File: src/rtl/tbuart_rx_pkg.sv
// Shared definitions for the tbuart_rx UART receive monitor.
// FSM encoding, line terminator and the line-length counter step.
package tbuart_rx_pkg;

  typedef enum logic [1:0] {
    IDLE  = 2'd0,
    START = 2'd1,
    DATA  = 2'd2,
    STOP  = 2'd3
  } state_t;

  localparam logic [7:0] ASCII_LF = 8'h0A;

  // Saturating increment used by the per-line byte counter
  function automatic logic [7:0] sat_inc(input logic [7:0] v, input logic [7:0] lim);
    return (v >= lim) ? v : v + 8'd1;
  endfunction

endpackage

File: src/rtl/tbuart_sync2.sv
// Two-flop synchronizer for the asynchronous serial line.
// Resets to 1 so a line held in reset reads as idle.
module tbuart_sync2 (
  input  logic i_clk,
  input  logic i_rst_n,
  input  logic i_d,
  output logic o_q
);

  logic r_meta;
  logic r_sync;

  always_ff @(posedge i_clk or negedge i_rst_n) begin
    if (!i_rst_n) begin
      r_meta <= 1'b1;
      r_sync <= 1'b1;
    end else begin
      r_meta <= i_d;
      r_sync <= r_meta;
    end
  end

  assign o_q = r_sync;

endmodule

File: src/rtl/tbuart_rx.sv
// 8N1 UART receive monitor: recovers bytes, flags framing errors and
// counts bytes per text line (terminated by LF) for print-output detection.
module tbuart_rx
  import tbuart_rx_pkg::*;
#(
  parameter int unsigned CLKS_PER_BIT = 16,
  parameter int unsigned MAX_LINE     = 255
) (
  input  logic       clock,
  input  logic       resetb,
  input  logic       ser_rx,
  output logic [7:0] rx_data,
  output logic       rx_valid,
  output logic       frame_err,
  output logic       busy,
  output logic       line_done,
  output logic [7:0] char_count
);

  localparam int unsigned TW = $clog2(CLKS_PER_BIT);
  localparam logic [TW-1:0] HALF_M1 = TW'(CLKS_PER_BIT / 2 - 1);
  localparam logic [TW-1:0] FULL_M1 = TW'(CLKS_PER_BIT - 1);

  state_t          r_state;
  state_t          w_state_nxt;
  logic [TW-1:0]   r_timer;
  logic [2:0]      r_bit_idx;
  logic [7:0]      r_shreg;
  logic            r_wait_high;
  logic [7:0]      r_rx_data;
  logic            r_rx_valid;
  logic            r_frame_err;
  logic            r_busy;
  logic            r_line_done;
  logic [7:0]      r_char_count;
  logic            w_rx_s;
  logic            w_tick_half;
  logic            w_tick_full;

  tbuart_sync2 u_sync (
    .i_clk   (clock),
    .i_rst_n (resetb),
    .i_d     (ser_rx),
    .o_q     (w_rx_s)
  );

  assign w_tick_half = (r_timer == HALF_M1);
  assign w_tick_full = (r_timer == FULL_M1);

  always_ff @(posedge clock or negedge resetb) begin
    if (!resetb) r_state <= IDLE;
    else         r_state <= w_state_nxt;
  end

  always_comb begin
    w_state_nxt = r_state;
    case (r_state)
      IDLE:  if (!r_wait_high && !w_rx_s) w_state_nxt = START;
      START: if (w_tick_half) w_state_nxt = w_rx_s ? IDLE : DATA;
      DATA:  if (w_tick_full && (r_bit_idx == 3'd7)) w_state_nxt = STOP;
      STOP:  if (w_tick_full) w_state_nxt = IDLE;
      default: w_state_nxt = IDLE;
    endcase
  end

  // Bit timing, shifting and registered result pulses
  always_ff @(posedge clock or negedge resetb) begin
    if (!resetb) begin
      r_timer      <= '0;
      r_bit_idx    <= 3'd0;
      r_shreg      <= 8'd0;
      r_wait_high  <= 1'b0;
      r_rx_data    <= 8'd0;
      r_rx_valid   <= 1'b0;
      r_frame_err  <= 1'b0;
      r_busy       <= 1'b0;
      r_line_done  <= 1'b0;
      r_char_count <= 8'd0;
    end else begin
      r_rx_valid  <= 1'b0;
      r_frame_err <= 1'b0;
      r_line_done <= 1'b0;
      r_busy      <= (w_state_nxt != IDLE);

      if ((r_state == IDLE) || ((r_state == START) && w_tick_half)) r_timer <= '0;
      else if (w_tick_full)                                       r_timer <= '0;
      else                                                        r_timer <= r_timer + TW'(1);

      if (r_state == START) r_bit_idx <= 3'd0;

      if ((r_state == DATA) && w_tick_full) begin
        r_shreg   <= {w_rx_s, r_shreg[7:1]};
        r_bit_idx <= r_bit_idx + 3'd1;
      end

      // A low stop bit may be a break; hold off new frames until the line idles
      if ((r_state == IDLE) && w_rx_s) r_wait_high <= 1'b0;

      if ((r_state == STOP) && w_tick_full) begin
        if (w_rx_s) begin
          r_rx_data  <= r_shreg;
          r_rx_valid <= 1'b1;
          if (r_shreg == ASCII_LF) begin
            r_line_done  <= 1'b1;
            r_char_count <= 8'd0;
          end else begin
            r_char_count <= sat_inc(r_char_count, 8'(MAX_LINE));
          end
        end else begin
          r_frame_err <= 1'b1;
          r_wait_high <= 1'b1;
        end
      end
    end
  end

  assign rx_data    = r_rx_data;
  assign rx_valid   = r_rx_valid;
  assign frame_err  = r_frame_err;
  assign busy       = r_busy;
  assign line_done  = r_line_done;
  assign char_count = r_char_count;

endmodule

File: config.mk
export PLATFORM = ihp-sg13g2
export DESIGN_NAME = tbuart_rx
export DESIGN_NICKNAME = d
export VERILOG_FILES = /design/src/rtl/tbuart_rx_pkg.sv /design/src/rtl/tbuart_sync2.sv /design/src/rtl/tbuart_rx.sv
export SDC_FILE = /design/constraint.sdc
export NUM_CORES = 1
export LEC_CHECK = 0
export BUFFER_PORTS_ARGS = -buffer_cell sg13g2_buf_2
export CAP_MARGIN = 20
export CORE_ASPECT_RATIO = 0.75
export CORE_MARGIN = 20
export CORE_UTILIZATION = 60
export CTS_CLUSTER_DIAMETER = 40
export DETAILED_ROUTE_END_ITERATION = 8
export GPL_TIMING_DRIVEN = 0
export PLACE_DENSITY_LB_ADDON = 0.05
export SYNTH_ARGS = -nofsm -noshare
export SYNTH_HDL_FRONTEND = slang
export SYNTH_SLANG_ARGS = --single-unit
export TNS_END_PERCENT = 30
File: constraint.sdc
create_clock -name clock -period 1.6 [get_ports clock]
set_input_delay 0.08 -clock clock [delete_from_list [all_inputs] [get_ports clock]]
set_output_delay 0.08 -clock clock [all_outputs]
set_load 0.01 [all_outputs]
; Yosys cells after proc, flatten, opt, wreduce, memory -nomap -nowiden
; Cells that the tools add are included.
[classes]
addsub = 3
magnitude_cmp = 1
n_eq_ne = 8
n_mux = 22
reduce_logical = 14
[op_table]
columns = op, count
row1 = 8-bit two-way mux, 2
row2 = 1-bit two-way mux, 10
row3 = 2-bit two-way mux, 5
row4 = "8-bit by 1-bit adder with 8-bit output, second input constant", 1
row5 = "8-bit by 4-bit == test with 1-bit output, second input constant", 1
row6 = "8-bit greater-or-equal comparator, second input constant", 1
row7 = 4-bit two-way mux, 2
row8 = 2-bit case mux with 4 select lines, 1
row9 = 1-bit logical AND, 6
row10 = 3-bit two-way mux, 2
row11 = "4-bit by 1-bit adder with 4-bit output, second input constant", 1
row12 = "2-bit == test, second input constant", 2
row13 = "4-bit by 3-bit == test with 1-bit output, second input constant", 1
row14 = "4-bit == test, second input constant", 1
row15 = 2-bit nonzero test, 2
row16 = "3-bit by 1-bit adder with 3-bit output, second input constant", 1
row17 = "3-bit == test, second input constant", 1
row18 = 3-bit AND reduction, 1
row19 = "2-bit by 1-bit == test with 1-bit output, second input constant", 1
row20 = 1-bit logical NOT, 2
row21 = 2-bit logical NOT, 1
row22 = "2-bit != test, second input constant", 1
row23 = 2-bit AND reduction, 1
row24 = 1-bit logical OR, 1
[word_totals]
ff_bits = 40
input_bits = 3
out_inout_bits = 20
word_cells = 61

; Logic depth before layout (Yosys ltp)
; Gate-level depths: netlist of run 1.
[logic_depth]
word_depth = 5
depth_mapped = 6
depth_no_buf = 5

; Hierarchy
; Synthesis of run 1 repeated with hierarchy kept, for this count alone.
[hier_totals]
cells_unflattened = 163
hier_area_um2 = 3224.1
[modules_own_cells]
columns = module, n_inst, cells_each, area_per_inst_um2, seq_area_each_um2
row1 = tbuart_rx, 1, 159, 3111.6, 1861.6
row2 = tbuart_sync2, 1, 4, 112.5, 98.0

; Least setup slack after synthesis of run 1
; OpenSTA, ideal clock, no wires.
[synth_timing]
kind = reg-to-reg
start = register r_timer[0]
end = register r_shreg[0]
setup_ps = 122
arrival_time_ps = 831
required_time_ps = 1478
path_slack_ps = 647
path_stages_with_launch = 5
path_buffers = 1
synth_period_minus_slack_ps = 953
path_cell_list = dfrbpq_1 -> nand3_1 -> nor3_2 -> buf_8 -> mux2_1
[synth_between]
elab_chain_cells = 2
[synth_rtl]
columns = element, line_no
row1 = start: declaration, tbuart_rx.sv:26  ; logic [TW-1:0] r_timer;
row2 = start signal: assignment, tbuart_rx.sv:87  ; else r_timer <= r_timer + TW'(1);
row3 = 4-bit == test, tbuart_rx.sv:48  ; assign w_tick_full = (r_timer == FULL_M1);
row4 = 1-bit logical AND, tbuart_rx.sv:91  ; if ((r_state == DATA) && w_tick_full) begin
row5 = end signal: assignment, tbuart_rx.sv:92  ; r_shreg <= {w_rx_s, r_shreg[7:1]};
row6 = end: declaration, tbuart_rx.sv:28  ; logic [7:0] r_shreg;
; No other way between the ends.
; A chain may end at the register's enable or synchronous reset.

; Final worst setup path of run 1
[layout_timing]
start = register r_timer[1]
end = register r_shreg[6]
; The elaborated chain is that of the path after synthesis.

==> results of run 1 <==
[state kept, by name, summed over array words and instances, names as in the netlist, 2 cells and up]
register,count
r_timer,4
char_count,8
r_state,2
rx_data,8
r_shreg,8
r_bit_idx,3
[cell usage in the layout, fill, tap and decap left out, drive strengths merged, types with 2 or more instances in the layout]
cell    synthesis  layout
nand3           7       7
inv            12      12
a21o            3       3
nor3            2       2
nand4           6       6
a21oi          12      12
mux2           17      17
nand2           8       8
xor2            2       2
nor2           11      11
o21ai          10      10
and4            3       3
and2            4       4
dfrbpq         40      40
nand2b          2       2
or4             2       2
a22oi           2       2
buf             4      45
[kinds of logic (layout without fill, tap and decap cells)]
| family | count (synthesis) | in the layout | share of synthesized area, % |
|---|---|---|---|
| buffers and inverters | 16 | 58 | 4.18 |
| XOR/XNOR | 3 | 3 | 1.37 |
| AND/OR/NAND/NOR | 49 | 49 | 14.7 |
| multiplexers | 17 | 17 | 9.74 |
| flip-flops | 40 | 40 | 61.9 |
| AO/OA/AOI/OAI | 27 | 27 | 8.19 |
[what timing repair did]
action                                  in CTS  in global routing
gates resized for setup                      0                  0
hold buffers                                 1                  0
endpoints found under the setup margin       0                  0
setup buffers                                0                  0
hold endpoints to repair                     1                  0
[metrics by stage]
step	cell area (sq um)	power [uW]	utilization, %	setup slack, ns
2_1_floorplan	3170	1740	-	0.647
3_3_place_gp	3370	1810	71.1	0.536
3_5_place_dp	3440	1830	72.6	0.326
4_1_cts	3590	2240	75.7	0.305
5_1_grt	3590	2310	75.7	0.193
6_report	3590	2230	75.7	0.289
[worst max-delay path by stage]
stage                     startpoint    endpoint  slack (ns)  cells after the start
after floorplan           r_timer[0]  r_shreg[0]        0.65                      4
after global placement    r_timer[1]  r_shreg[5]        0.54                      4
final                     r_timer[1]  r_shreg[6]        0.29                      5
after global routing      r_timer[1]  r_shreg[6]        0.19                      5
after detailed placement  r_timer[0]  r_shreg[4]        0.33                      5
after CTS                 r_timer[1]  r_shreg[6]        0.31                      5
[power breakdown]
group / switching, uW / internal (uW) / total, uW
registers: 90.4 / 1500 / 1590
clock network: 208 / 206 / 413
logic: 124 / 103 / 227
total: 422 / 1810 / 2230
[critical path: cells and delay by family, from the launching register on]
kind	cells	cell delay (ns)
buf+inv	2	0.31
mux	1	0.20
simple gates	2	0.44
flops	1	0.24
[layer usage]
metal | GRT usage, % | wire [um] | part of all wire [%] | vias up
Metal5 | 0 | 0 | 0 | -
Metal4 | 0 | 215 | 4.3 | 0
Metal3 | 8.97 | 2200 | 44 | 47
Metal2 | 14.4 | 2560 | 51 | 576
Metal1 | - | - | - | 654
[area by class of cell]
| cell class | instances | area [sq um] |
|---|---|---|
| Inverter | 12 | 70.8 |
| Sequential cell | 40 | 1960 |
| Buffer | 4 | 61.7 |
| Timing Repair Buffer | 33 | 288 |
| Fill cell | 188 | 1150 |
| Clock buffer | 9 | 131 |
| Multi-Input combinational cell | 96 | 1080 |
==> results by group, run 1 <==
Power
  • VDD IR max: 0.00321 V
  • Pleak: 0.0948 uW
  • Total power density per cell area: 622 nW/um^2

Timing
  • # setup viols final: 0
  • Clk_skew: 0.00413 ns
  • Rel. slew slack: 89.7%
  • Setup TNS: 0 ns
  • WHS: 0.163 ns
  • Max Freq: 0.763 GHz
  • Fin. Hold Viols: 0
  • Max-slew violations: 0
  • RSZ-0062 raised after global routing: no
  • Tcrit/Tclk final: 81.9%
  • Final min period: 1.31 ns
  • Max-fanout violation count: 0
  • Worst-margin pin slew: 0.258 ns

Layout
  • # diodes: 0
  • Syn-to-layout area delta: 13.2%
  • Nets: 199
  • Post-route insts no fill: 194
  • Fraction of layout cells with a size suffix above 1: 19.6%

Min path
  • Worst hold path type: in2async

Drt
  • Vias per cell: 6.58
  • DR pass1 iterations: 4
  • DRC violations left: 0
  • Post-DRT Antenna Nets: 0
  • Vias: 1277
  • Routed WL: 4.97 mm
  • Drt initial violations: 73
  • Avg WL per Cell: 25.6 um

Logic synthesis
  • Post-synth top cells: dfrbpq_1 (40), mux2_1 (17), a21oi_1 (12), inv_1 (11), nor2_1 (11)
  • Cell taking the most area after synthesis: dfrbpq_1
  • Most common cell in the netlist: dfrbpq_1
  • Post-synth cell types: 28
  • Synth top area cells: dfrbpq_1 (62%), mux2_1 (9.7%), a21oi_1 (3.4%), o21ai_1 (2.9%), nor2_1 (2.5%)
  • Post-synth top area share: 61.9%
  • Post-Synthesis Cell Area: 3170 sq um
  • Syn avg cell area: 20.8 sq um
  • Synthesis warning total: 1
  • Yosys reg bits: 40
  • Synth Instances: 152
  • Synth Flop Type: dfrbpq_1
  • Register area share after synthesis: 61.9%
  • Net count of the mapped netlist: 155

Global routing
  • Vias in the first global route: 1284
  • Remaining Overflow, GRT: 0
  • First-pass GRT wire length: 7.94 mm
  • Initial antenna violation count: 0
  • Tot GR Track Use: 5.68%
  • Largest net degree at the start of global routing: 9

Worst setup path
  • Cell count of the worst reg-to-reg path: 5
  • Data required, critical path: 1.70 ns
  • Reg-to-reg slack, setup: 0.29 ns
  • Worst r2r src: r_timer[1]
  • Startpoint types: register
  • Critical-path maximum fanout: 8
  • WS Path Type: reg2reg
  • CP max stage cell: dfrbpq_1
  • CP arrival: 1.41 ns
  • Setup crit end kind: register
  • CP Cell Sequence: nand3_1 > nor3_2 > buf_8 > buf_1 > mux2_1
  • Capturing point of the worst reg2reg path: r_shreg[6]
  • Max incr delay on CP: 0.24 ns

Placement
  • IO Port Bufs: 22
  • Post-DP HPWL: 3.76 mm
  • Placed cells: 184
  • GPL Wtd Cong: 0.473

Die
  • # Taps: 0
  • Die height: 103 um
  • Starting Density: 66.9%
  • Num ports: 23
  • Number of cell rows: 15
  • Die Span X: 124 um
  • Core area: 4740 sq um
  • Die area: 12800 sq um

Clocking
  • Max clock buf depth: 2
  • CTS HTree Levels: 3
  • Clk Latency, worst-skew pair: 0.22 ns
  • TritonCTS buffer count: 9
  • Root Buffer Master: buf_4
  • CTS Sinks: 40
  • Worst-path clk slew: 0.04 ns
  • CTS tree: built

Run status
  • Status: completed

Run
  • Max-cap viol count: 0
Power figures use the tool's default switching activity.
==> run 2: changes to the inputs <==
--- a/config.mk
+++ b/config.mk
@@ -9,7 +9,7 @@
 export CAP_MARGIN = 20
 export CORE_ASPECT_RATIO = 0.75
 export CORE_MARGIN = 20
-export CORE_UTILIZATION = 60
+export CORE_UTILIZATION = 56
 export CTS_CLUSTER_DIAMETER = 40
 export DETAILED_ROUTE_END_ITERATION = 8
 export GPL_TIMING_DRIVEN = 0
==> constraint.sdc (replaced) <==
create_clock -name clock -period 1.3 [get_ports clock]
set_input_delay 0.065 -clock clock [delete_from_list [all_inputs] [get_ports clock]]
set_output_delay 0.065 -clock clock [all_outputs]
set_load 0.01 [all_outputs]
==> results by group, run 2 (synthesized netlist as in run 1, its figures left out) <==
Die
  • Core area: 5230 sq um (was 4740 sq um)
  • Die area: 13300 sq um (was 12800 sq um)
  • Starting Density: 60.6% (was 66.9%)
  • Num ports: 23 (unchanged)
  • # Taps: 0 (unchanged)
  • Die height: 105 um (was 103 um)
  • Die Span X: 127 um (was 124 um)
  • Number of cell rows: 16 (was 15)

Timing
  • Max-slew violations: 0 (unchanged)
  • Rel. slew slack: 90.4% (was 89.7%)
  • Final min period: 1.18 ns (was 1.31 ns)
  • # setup viols final: 0 (unchanged)
  • Max-fanout violation count: 0 (unchanged)
  • Max Freq: 0.846 GHz (was 0.763 GHz)
  • Fin. Hold Viols: 0 (unchanged)
  • Tcrit/Tclk final: 90.9% (was 81.9%)
  • WHS: 0.172 ns (was 0.163 ns)
  • Worst-margin pin slew: 0.240 ns (was 0.258 ns)
  • Clk_skew: 0.00350 ns (was 0.00413 ns)
  • Setup TNS: 0 ns (unchanged)
  • RSZ-0062 raised after global routing: no (unchanged)

Drt
  • DR pass1 iterations: 4 (unchanged)
  • Avg WL per Cell: 24.6 um (was 25.6 um)
  • Post-DRT Antenna Nets: 0 (unchanged)
  • Vias per cell: 6.26 (was 6.58)
  • Drt initial violations: 32 (was 73)
  • DRC violations left: 0 (unchanged)
  • Vias: 1226 (was 1277)
  • Routed WL: 4.81 mm (was 4.97 mm)

Power
  • Clock share of power: 18.5% (about the same)
  • VDD IR max: 0.00379 V (was 0.00321 V)
  • Sw Ratio: 18.5% (was 18.9%)
  • Int Pwr: 2240 uW (was 1810 uW)
  • Pleak: 0.124 uW (was 0.0948 uW)
  • Flop pwr share: 71.3% (about the same)
  • Total power density per cell area: 760 nW/um^2 (was 622 nW/um^2)
  • Combinational power share: 10.2% (about the same)
  • Net Switching: 507 uW (was 422 uW)

Layout
  • Syn-to-layout area delta: 14.0% (was 13.2%)
  • Fraction of layout cells with a size suffix above 1: 20.9% (was 19.6%)
  • # diodes: 0 (unchanged)
  • Most common cell after layout, fill and taps aside: dfrbpq_1 (unchanged)
  • Commonest cells after routing, fill and taps aside: dfrbpq_1 (39), buf_2 (24), mux2_1 (17) (was dfrbpq_1 (40), buf_2 (23), mux2_1 (17))
  • Layout filler cell count: 232 (was 188)
  • Nets: 201 (was 199)
  • Util after Layout: 69.1% (was 75.7%)

Min path
  • Worst hold path type: in2async (unchanged)

Global routing
  • Largest net degree at the start of global routing: 9 (unchanged)
  • Initial antenna violation count: 0 (unchanged)
  • Vias in the first global route: 1340 (was 1284)
  • Remaining Overflow, GRT: 0 (unchanged)
  • Tot GR Track Use: 5.52% (was 5.68%)
  • First-pass GRT wire length: 8.04 mm (was 7.94 mm)

Placement
  • GPL Wtd Cong: 0.478 (was 0.473)
  • Post-DP HPWL: 3.54 mm (was 3.76 mm)
  • IO Port Bufs: 22 (unchanged)

Worst setup path
  • WS Path Type: reg2reg (unchanged)
  • Startpoint types: register (unchanged)
  • CP arrival: 1.29 ns (was 1.41 ns)
  • CP max stage cell: dfrbpq_1 (unchanged)
  • Critical-path maximum fanout: 8 (unchanged)
  • Max incr delay on CP: 0.24 ns (about the same)
  • CP Cell Sequence: nand3_1 > buf_4 > nor3_2 > buf_8 > buf_1 > mux2_1 (was nand3_1 > nor3_2 > buf_8 > buf_1 > mux2_1)
  • Setup crit end kind: register (unchanged)
  • Data required, critical path: 1.41 ns (was 1.70 ns)

Clocking
  • TritonCTS buffer count: 9 (unchanged)
  • Max clock buf depth: 2 (unchanged)
  • CTS tree: built (unchanged)
  • Clk Latency, worst-skew pair: 0.22 ns (about the same)
  • Root Buffer Master: buf_4 (unchanged)
  • CTS Sinks: 40 (unchanged)
  • Worst-path clk slew: 0.04 ns (about the same)
  • CTS HTree Levels: 3 (unchanged)

Run
  • Max-cap viol count: 0 (unchanged)

Run status
  • Status: completed (unchanged)
run 2: changes by cell type in the layout (fill, tap and decap cells not counted):
| cell | previous run | this run |
|---|---|---|
| buf_2 | 23 | 24 |
| buf_4 | 11 | 12 |
| dfrbpq_1 | 40 | 39 |
| dfrbpq_2 | 0 | 1 |
run 2: worst paths after layout:
path	start	end	slack, ns	cells after the start
worst min-delay path	resetb	char_count[7]	0.17	2
worst max-delay path	r_timer[0]	r_shreg[4]	0.12	6
worst max register to register	r_timer[0]	r_shreg[4]	0.12	6
worst min register to register	u_sync.r_meta	u_sync.o_q	0.19	0
max in group asynchronous	resetb	frame_err	0.56	4
min in group clock	u_sync.r_meta	u_sync.o_q	0.19	0
run 2: cell type report:
cell class	instances	area [sq um]	area share [%]
Timing Repair Buffer	35	312	8.64
Multi-Input combinational cell	96	1080	29.8
Sequential cell	40	1960	54.3
Clock buffer	9	131	3.62
Inverter	12	70.8	1.96
Buffer	4	61.7	1.71
run 2: power groups by stage:
| stage | clock network, uW | registers, uW | logic, uW |
|---|---|---|---|
| after floorplan | 0 | 1950 | 187 |
| after global placement | 0 | 1970 | 254 |
| after detailed placement | 0 | 1970 | 271 |
| after CTS | 524 | 1960 | 273 |
| after global routing | 565 | 1980 | 324 |
| final | 507 | 1960 | 279 |
run 2: timing repair:
action	4_1_cts	5_1_grt
hold buffers	1	0
setup endpoints to repair	5	16
endpoints found under the hold margin	1	0
resized for setup	0	2
cloned	0	0
pin swaps	2	1
setup buffers	1	1
run 2: per-layer routing:
metal / part of all wire [%] / global-route usage, % / routed length (um)
Metal5: 0.66 / 0 / 32
Metal4: 1.6 / 0 / 79
Metal3: 49 / 9.74 / 2340
Metal2: 49 / 12.7 / 2360
run 2: stage by stage:
step | setup WS, ns | std cells | total power (uW) | cell area [sq um]
2_1_floorplan | 0.347 | 152 | 2140 | 3170
3_3_place_gp | 0.235 | 174 | 2220 | 3370
3_5_place_dp | -0.00895 | 184 | 2250 | 3440
4_1_cts | 0.0464 | 195 | 2750 | 3590
5_1_grt | 0.0102 | 196 | 2870 | 3610
6_report | 0.118 | 196 | 2740 | 3610
run 2: critical path, delay by kind of cell (launching register included):
family,cells,cell delay [ns]
mux,1,0.20
buf+inv,3,0.41
simple gates,2,0.21
flops,1,0.24
==> run 3: changes to the inputs <==
--- a/config.mk
+++ b/config.mk
@@ -5,6 +5,8 @@
 export SDC_FILE = /design/constraint.sdc
 export NUM_CORES = 1
 export LEC_CHECK = 0
+export ABC_AREA = 1
+export ABC_CLOCK_PERIOD_IN_PS = 1300
 export BUFFER_PORTS_ARGS = -buffer_cell sg13g2_buf_2
 export CAP_MARGIN = 20
 export CORE_ASPECT_RATIO = 0.75
@@ -16,5 +18,6 @@
 export PLACE_DENSITY_LB_ADDON = 0.05
 export SYNTH_ARGS = -nofsm -noshare
 export SYNTH_HDL_FRONTEND = slang
+export SYNTH_HIERARCHICAL = 1
 export SYNTH_SLANG_ARGS = --single-unit
 export TNS_END_PERCENT = 30
==> results by group, run 3 <==
Logic synthesis
  • Yosys reg bits: 40 (unchanged)
  • Synth top area cells: dfrbpq_1 (61%), nand2_1 (8.1%), nor2_1 (6.5%), a21oi_1 (4.8%), inv_1 (4.4%) (was dfrbpq_1 (62%), mux2_1 (9.7%), a21oi_1 (3.4%), o21ai_1 (2.9%), nor2_1 (2.5%))
  • Cell taking the most area after synthesis: dfrbpq_1 (unchanged)
  • Post-Synthesis Cell Area: 3230 sq um (was 3170 sq um)
  • Post-synth top area share: 60.7% (was 61.9%)
  • Net count of the mapped netlist: 199 (was 155)
  • Register area share after synthesis: 60.7% (was 61.9%)
  • Syn avg cell area: 16.5 sq um (was 20.8 sq um)
  • Synth Flop Type: dfrbpq_1 (unchanged)
  • Post-synth cell types: 21 (was 28)
  • Most common cell in the netlist: dfrbpq_1 (unchanged)
  • Synthesis warning total: 4 (was 1)
  • Synth Instances: 196 (was 152)
  • Post-synth top cells: dfrbpq_1 (40), nand2_1 (36), nor2_1 (29), inv_1 (26), a21oi_1 (17) (was dfrbpq_1 (40), mux2_1 (17), a21oi_1 (12), inv_1 (11), nor2_1 (11))

Placement
  • Area post-placement: 3510 sq um (was 3440 sq um)
  • GPL Wtd Cong: 0.462 (was 0.478)
  • Placed cells: 230 (was 184)
  • Post-DP HPWL: 4.14 mm (was 3.54 mm)
  • IO Port Bufs: 22 (unchanged)

Worst setup path
  • Critical-path maximum fanout: 8 (unchanged)
  • Setup crit end kind: register (unchanged)
  • CP arrival: 1.32 ns (was 1.29 ns)
  • Worst r2r src: char_count[0] (was r_timer[0])
  • Startpoint types: register (unchanged)
  • Capturing point of the worst reg2reg path: char_count[2] (was r_shreg[4])
  • WS Path Type: reg2reg (unchanged)
  • Data required, critical path: 1.40 ns (was 1.41 ns)
  • Reg-to-reg slack, setup: 0.08 ns (was 0.12 ns)
  • Cell count of the worst reg-to-reg path: 8 (was 6)

Power
  • Flop pwr share: 71.2% (was 71.3%)
  • Net Switching: 469 uW (was 507 uW)
  • Clock share of power: 19.3% (was 18.5%)
  • VDD IR max: 0.00557 V (was 0.00379 V)
  • Pleak: 0.121 uW (was 0.124 uW)
  • Int Pwr: 2210 uW (was 2240 uW)
  • Total power density per cell area: 721 nW/um^2 (was 760 nW/um^2)
  • Combinational power share: 9.6% (was 10.2%)
  • Sw Ratio: 17.5% (was 18.5%)
  • Post-layout power: 2670 uW (was 2740 uW)

Timing
  • RSZ-0062 raised after global routing: no (unchanged)
  • # setup viols final: 0 (unchanged)
  • Fin. Hold Viols: 0 (unchanged)
  • Clk_skew: 0.00283 ns (was 0.00350 ns)
  • Max-fanout violation count: 0 (unchanged)
  • Rel. slew slack: 89.5% (was 90.4%)
  • Tcrit/Tclk final: 93.8% (was 90.9%)
  • Worst-margin pin slew: 0.264 ns (was 0.240 ns)
  • Final min period: 1.22 ns (was 1.18 ns)
  • Max Freq: 0.820 GHz (was 0.846 GHz)
  • WHS: 0.168 ns (was 0.172 ns)
  • Max-slew violations: 0 (unchanged)

Drt
  • Vias per cell: 5.82 (was 6.26)
  • Post-DRT Antenna Nets: 0 (unchanged)
  • Drt initial violations: 56 (was 32)
  • DRC violations left: 0 (unchanged)
  • Vias: 1414 (was 1226)
  • Routed WL: 5.40 mm (was 4.81 mm)
  • DR pass1 iterations: 4 (unchanged)
  • Avg WL per Cell: 22.2 um (was 24.6 um)

Layout
  • Commonest cells after routing, fill and taps aside: dfrbpq_1 (38), nand2_1 (35), nor2_1 (28), buf_2 (28), inv_1 (26) (was dfrbpq_1 (39), buf_2 (24), mux2_1 (17))
  • # diodes: 0 (unchanged)
  • Nets: 248 (was 201)
  • Fraction of layout cells with a size suffix above 1: 21.8% (was 20.9%)
  • Syn-to-layout area delta: 14.9% (was 14.0%)
  • Most common cell after layout, fill and taps aside: dfrbpq_1 (unchanged)
  • Design area: 3710 sq um (was 3610 sq um)
  • Post-route insts no fill: 243 (was 196)

Clocking
  • Worst-path clk slew: 0.04 ns (about the same)
  • Max clock buf depth: 2 (unchanged)
  • Clk Latency, worst-skew pair: 0.22 ns (about the same)
  • CTS HTree Levels: 3 (unchanged)
  • CTS Sinks: 40 (unchanged)
  • Root Buffer Master: buf_4 (unchanged)
  • CTS tree: built (unchanged)
  • TritonCTS buffer count: 9 (unchanged)

Die
  • # Taps: 0 (unchanged)
  • Num ports: 23 (unchanged)
  • Number of cell rows: 16 (unchanged)
  • Die Span X: 128 um (was 127 um)
  • Die area: 13500 sq um (was 13300 sq um)
  • Starting Density: 61.1% (was 60.6%)
  • Die height: 106 um (was 105 um)
  • Core area: 5280 sq um (was 5230 sq um)

Global routing
  • Remaining Overflow, GRT: 0 (unchanged)
  • Initial antenna violation count: 0 (unchanged)
  • First-pass GRT wire length: 8.83 mm (was 8.04 mm)
  • Largest net degree at the start of global routing: 9 (unchanged)
  • Tot GR Track Use: 6.01% (was 5.52%)
  • Vias in the first global route: 1476 (was 1340)

Run status
  • Status: completed (unchanged)

Min path
  • Worst hold path type: in2async (unchanged)

Run
  • Max-cap viol count: 0 (unchanged)
[run 3: changes by cell type after synthesis, moves of 3 or more]
| cell | before | now |
|---|---|---|
| a21o_1 | 3 | 0 |
| a21oi_1 | 12 | 17 |
| and2_1 | 4 | 1 |
| and4_1 | 3 | 0 |
| inv_1 | 11 | 26 |
| mux2_1 | 17 | 1 |
| nand2_1 | 7 | 36 |
| nand2_2 | 1 | 5 |
| nand4_1 | 6 | 1 |
| nor2_1 | 11 | 29 |
| nor3_1 | 1 | 8 |
[run 3: worst max path at each step]
stage	start	endpoint	slack (ns)	depth (start not counted)
floorplan	char_count[0]	char_count[0]	0.30	7
finish	char_count[0]	char_count[2]	0.08	8
global placement	char_count[0]	char_count[1]	0.19	7
detailed placement	r_state[0]	rx_data[7]	-0.09	10
global route	r_timer[0]	rx_data[7]	0.003	10
CTS	char_count[0]	char_count[2]	0.02	8
[run 3: layout make-up]
cell class / instances / area, sq um
Timing Repair Buffer: 38 / 339
Multi-Input combinational cell: 125 / 1080
Fill cell: 236 / 1580
Buffer: 3 / 41.7
Inverter: 28 / 156
Clock buffer: 9 / 131
Sequential cell: 40 / 1960
[run 3: timing repair]
item	4_1_cts	5_1_grt
endpoints found under the hold margin	1	0
setup endpoints to repair	11	20
gates resized for setup	3	7
hold buffers	1	0
setup buffers	0	3
pin swaps	0	1
[run 3: cell families after synthesis]
kind of cell    count (synthesis)  synth area share, %
compound gates                 25                 7.03
xor+xnor                        2                0.900
buf+inv                        31                 6.13
flops                          40                 60.7
mux                             1                0.562
simple gates                   97                 24.6
[run 3: routing by layer]
layer / wire (um) / global-route usage (%) / up-vias
Metal1: - / - / 749
Metal2: 2890 / 15.7 / 637
Metal3: 2390 / 9.16 / 28
Metal4: 126 / 0 / 0
Metal5: 0 / 0 / -
[run 3: power groups by stage]
stage	clock network, uW	logic, uW	registers [uW]
CTS	521	258	1900
finish	515	256	1900
detailed placement	0	253	1920
global placement	0	239	1910
floorplan	0	162	1910
global route	568	295	1920
[run 3: worst max-delay path, cell delays in order (launching register included)]
cell	delay, ns
dfrbpq_1	0.25
nand2_2	0.11
nor3_2	0.12
nand4_1	0.16
nand2_2	0.07
buf_2	0.13
nand2_2	0.12
nand2_1	0.07
nand2_1	0.07
[run 3: per-stage QoR]
step	setup TNS, ns	setup slack [ns]	util, %
5_1_grt	0	0.00274	70.2
2_1_floorplan	0	0.303	-
3_3_place_gp	0	0.189	64.8
4_1_cts	0	0.0201	69.4
3_5_place_dp	-0.368	-0.0943	66.5
6_report	0	0.0806	70.2
